### config.mk
export PLATFORM = asap7
export DESIGN_NAME = bit_serial_matrix_multiply_specific
export DESIGN_NICKNAME = d
export VERILOG_FILES = /design/src/rtl/bit_serial_matrix_multiply_specific.sv
export SDC_FILE = /design/constraint.sdc
export NUM_CORES = 2
export LEC_CHECK = 0
export ABC_AREA = 1
export BUFFER_PORTS_ARGS = -buffer_cell BUFx4_ASAP7_75t_R
export CAP_MARGIN = 10
export CORE_ASPECT_RATIO = 0.8
export CORE_MARGIN = 1.5
export CORE_UTILIZATION = 50
export CORNER = BC
export CTS_CLUSTER_DIAMETER = 40
export DETAILED_ROUTE_END_ITERATION = 8
export HOLD_SLACK_MARGIN = 3.0
export PLACE_DENSITY = 0.69
export SETUP_SLACK_MARGIN = 50.0
export SYNTH_ARGS = -nofsm -noshare
export SYNTH_HDL_FRONTEND = slang
export SYNTH_SLANG_ARGS = --single-unit
### constraint.sdc
# times in ps, capacitances in fF
create_clock -name clk -period 1040 [get_ports clk]
set_input_delay 104 -clock clk [delete_from_list [all_inputs] [get_ports clk]]
set_output_delay 104 -clock clk [all_outputs]
set_load 1 [all_outputs]
### src/rtl/bit_serial_matrix_multiply_specific.sv
// ============================================================================
// Module  : bit_serial_matrix_multiply_specific
// Brief   : Bit-serial (LSB first) product of a 10-element vector and a fixed
//           15x10 matrix M[r][c] = ((r+2c) mod 4) - 1; 32 cycles per run.
//           Optional macro BSMM_RESULT_CLEAR_EN clears result at run start.
// Revision: 1.0 - initial release
// ============================================================================
`default_nettype none

module bit_serial_matrix_multiply_specific #(
   parameter int W     = 32,
   parameter int N_IN  = 10,
   parameter int N_OUT = 15
) (
   input  logic                        clk,
   input  logic                        rst_n,
   input  logic                        start,
   input  logic [N_IN-1:0][W-1:0]      values,
   output logic [N_OUT-1:0][W-1:0]     result,
   output logic                        busy,
   output logic                        done
);

   localparam int CW = $clog2(W);
   localparam int PW = 6;                 // holds -10..20 per-bit row sum

   localparam logic [0:0] ST_IDLE = 1'b0;
   localparam logic [0:0] ST_RUN  = 1'b1;

   function automatic logic signed [PW-1:0] coef(input int r, input int c);
      int m;
      m = ((r + 2 * c) % 4) - 1;
      return PW'(m);
   endfunction

   logic [0:0]                 state_q, state_d;
   logic [CW-1:0]              cnt_q, cnt_d;
   logic [N_IN-1:0][W-1:0]     sh_q, sh_d;
   logic [N_OUT-1:0][W-1:0]    acc_q, acc_d;
   logic [N_OUT-1:0][W-1:0]    result_q, result_d;
   logic                       done_q, done_d;
   logic [N_OUT-1:0][PW-1:0]   partial;
   logic [N_OUT-1:0][W-1:0]    addend;
   logic                       accept;
   logic                       last_bit;

   // state register and datapath flops
   always_ff @(posedge clk or negedge rst_n) begin
      if (!rst_n) begin
         state_q  <= ST_IDLE;
         cnt_q    <= '0;
         sh_q     <= '0;
         acc_q    <= '0;
         result_q <= '0;
         done_q   <= 1'b0;
      end else begin
         state_q  <= state_d;
         cnt_q    <= cnt_d;
         sh_q     <= sh_d;
         acc_q    <= acc_d;
         result_q <= result_d;
         done_q   <= done_d;
      end
   end

   assign accept   = (state_q == ST_IDLE) && start;
   assign last_bit = (cnt_q == CW'(W - 1));

   // next-state logic
   always_comb begin
      state_d = state_q;
      case (state_q)
         ST_IDLE: if (start)    state_d = ST_RUN;
         ST_RUN:  if (last_bit) state_d = ST_IDLE;
         default:               state_d = ST_IDLE;
      endcase
   end

   // per-row signed sum of the current serial bits, weighted by 2^k
   always_comb begin
      for (int r = 0; r < N_OUT; r++) begin
         partial[r] = '0;
         for (int c = 0; c < N_IN; c++) begin
            partial[r] = partial[r] + (sh_q[c][0] ? coef(r, c) : PW'(0));
         end
         addend[r] = {{(W-PW){partial[r][PW-1]}}, partial[r]} << cnt_q;
      end
   end

   always_comb begin
      sh_d     = sh_q;
      acc_d    = acc_q;
      cnt_d    = cnt_q;
      result_d = result_q;
      done_d   = 1'b0;
      if (accept) begin
         sh_d  = values;
         acc_d = '0;
         cnt_d = '0;
`ifdef BSMM_RESULT_CLEAR_EN
         result_d = '0;
`else
         result_d = result_q;
`endif
      end else if (state_q == ST_RUN) begin
         for (int r = 0; r < N_OUT; r++) begin
            acc_d[r] = acc_q[r] + addend[r];
         end
         for (int c = 0; c < N_IN; c++) begin
            sh_d[c] = sh_q[c] >> 1;
         end
         cnt_d = cnt_q + CW'(1);
         if (last_bit) begin
            result_d = acc_d;
            done_d   = 1'b1;
            cnt_d    = '0;
         end
      end
   end

   // outputs
   always_comb begin
      busy   = (state_q == ST_RUN);
      done   = done_q;
      result = result_q;
   end

endmodule

`default_nettype wire

==> results_dict.tcl <==
set metrics [dict create \
    run_status "finished, final reports clean" \
    cts_resized 0 \
    clk_transition_reported_paths_ps 27 \
    crit_path_start_kind "flop" \
    cts_hold_repair.buffers 0 \
    timing.critical_path.fanout_max 11 \
    finalCritPeriodShare_pct 80.83 \
    critical_path_required_ps 1105 \
    cts_setup_buffers 0 \
    die-width_um 63.00 \
    worst_slew_pin_slew_ps 317.8 \
    cts_tree "built" \
    synth_top_cell_by_area "DFFASRHQNx1" \
    synth-seq-area-share_pct 33.51 \
    hold_class "in2reg" \
    clock_tree.buffer_depth 3 \
    dr.pass1.iters 6 \
    final-hold-violation-count 0 \
    final_area_mm2 0.001608 \
    clock_skew_ps 13.37 \
    globalRouteTotalUtil_pct 14.26 \
    multiInputGateArea_um2 830.5 \
    cp_slowest_cell "FAx1" \
    routed-via-count 105600 \
    flip_flop_and_latch_count_after_synthesis 1273 \
    path_buf_inv 8 \
    cp_num_cells 29 \
    number_of_standard_cells_after_synthesis 11270 \
    die_height_um 51.00 \
    ctsRootBufferMaster "BUFx16f" \
    setup_repair_after_global_routing_missed_its_margin "false" \
    floorplan.initialDensity_pct 50.27 \
    postLayoutCoreUtil_pct 56.15 \
    synthesis.area_per_instance_um2 0.1277 \
    ant_nets 0 \
    die_area_mm2 0.003213 \
    io_buffer_count 797 \
    syn_to_final_growth_pct 11.70 \
    core_region_area_mm2 0.002865 \
    post-route-drc-count 0 \
    gr-total-overflow 0 \
    grt_max_degree 181 \
    totalNegativeSetupSlack_ps 0 \
    synth.distinct_cells 50 \
    detailedRoute.firstIterationViolations 2202 \
    wl_per_cell_um 2.881 \
    max_freq_ghz 1.190 \
    drt_wl_total_um 39320 \
    final_period_minus_worst_setup_slack_ps 840.6 \
    antenna_cells_inserted 0 \
    synth_top_area_share_pct 33.51 \
    hold_depth 2 \
    numCtsBuffers 70 \
    crit_top_cell "INVx1" \
    timing.max_cap.violations 0 \
    timing.critical_path.to_type "flop" \
    ys_top_cells_by_area "DFFASRHQNx1 34%, NOR2x1 8.5%, XOR2x2 7.2%" \
    detailedPlacementHpwl_um 30410 \
    cp_peak_stage_delay_ps 80 \
    regArea_um2 482.6 \
    fill_cell_count 15090 \
    placedInstanceArea_mm2 0.001566 \
    relSlewSlack_pct 0.6943 \
    yosys_warnings 1 \
    worst-r2r-setup-slack_ps 199 \
    via_per_inst 7.735 \
    finish.net_count 13430 \
    clock_sink_count 1273 \
    routabilityCongestion 0.6346 \
    number_of_global_route_vias_before_repair 93670 \
    finalHoldWorstSlack_ps 28.41 \
    r2r_cells 29 \
    critPathKind "reg2reg" \
    clock_latency_of_the_later_clocked_register_in_the_worst_skew_pair_ps 90 \
    worstPathArrival_ps 906 \
    finalMaxSlewViolations 0 \
    io_pins 805 \
    finalSetupViolCount 0 \
    post_route_cells_drive_above_1_share_pct 19.10 \
    synthArstFlopShare_pct 100.0 \
    path_delay_family "adder cells" \
    floorplan.rows 177 \
    syn_area_mm2 0.001440 \
    grt_first_pass_wirelength_um 57130 \
    yosys_most_used_dff "DFFASRHQNx1" \
    clock_tree.htree_level_count 3 \
]
## placed cells by master (no fill, tap or decap), types with 47 or more instances in the layout
| master | count |
|---|---|
| DFFASRHQNx1 | 1273 |
| NAND2x1 | 1103 |
| XNOR2x2 | 132 |
| NOR2x1 | 1403 |
| NOR2x2 | 66 |
| NAND3x1 | 168 |
| TIEHIx1 | 1273 |
| AO21x1 | 811 |
| FAx1 | 47 |
| AO221x1 | 91 |
| NAND2x2 | 84 |
| OAI21x1 | 811 |
| INVx2 | 58 |
| AOI21x1 | 821 |
| AND3x1 | 162 |
| BUFx4 | 796 |
| MAJx2 | 66 |
| AO22x1 | 307 |
| INVx1 | 1998 |
| NOR3x1 | 62 |
| OAI22x1 | 238 |
| AND2x2 | 340 |
| BUFx24 | 69 |
| XOR2x2 | 646 |
## layout make-up
class | instances | area share, %
Multi-Input combinational cell | 7492 | 51.63
Sequential cell | 1273 | 30.00
Inverter | 2069 | 5.707
Timing Repair Buffer | 872 | 5.647
Tie cell | 1280 | 3.481
Clock buffer | 90 | 2.108
Tap cell | 533 | 0.9663
Clock inverter | 40 | 0.4541
## Yosys cell counts, types with 168 or more instances
library cell	instances
AND2x2	342
AO21x1	811
AO22x1	307
AOI21x1	821
BUFx2	366
DFFASRHQNx1	1273
INVx1	2003
NAND2x1	1103
NAND3x1	168
NOR2x1	1405
OAI21x1	811
OAI22x1	238
XOR2x2	646
## per-stage QoR
stage | cells | setup slack [ps]
floorplan | 12550 | 343.5
global placement | 13510 | 230.4
detailed placement | 13510 | 219.3
CTS | 13640 | 209.3
global route | 13650 | 172.3
finish | 13650 | 199.4
## registers in the layout, indices dropped and copies added, names as in the netlist
signal,flops
acc_q,473
result,473
sh_q,320
cnt_q,5
busy,1
done,1
## logic make-up after synthesis
logic type	Yosys count	synth area share [%]
AOI/OAI and AO/OA	3143	24.81
buffers and inverters	2505	8.821
DFF	1273	33.51
other	2	0.006075
xor gates and xnor gates	788	8.787
adders and majority gates	113	1.268
and+or+nand+nor	3448	22.79
## routing by layer
layer	track usage, %	vias to the layer above	wire length (µm)
M7	0.04799	-	20
M6	0	7	5
M4	5.512	809	5340
M1	-	37920	-
M2	33.85	59520	14240
M5	2.576	11	1216
M3	28.04	7306	18490
## path summary, 6_finish.rpt
path	startpoint	endpoint
setup / recovery	sh_q[224]	acc_q[476]
hold / removal	values[21]	sh_q[21]
setup reg to reg	sh_q[224]	acc_q[476]
hold reg to reg	sh_q[260]	sh_q[259]
max in group asynchronous	rst_n	result[262]
min in group asynchronous	rst_n	result[90]
Power is not shown: default switching activity piles up to over one toggle a cycle in this logic, so the estimate is an artifact.
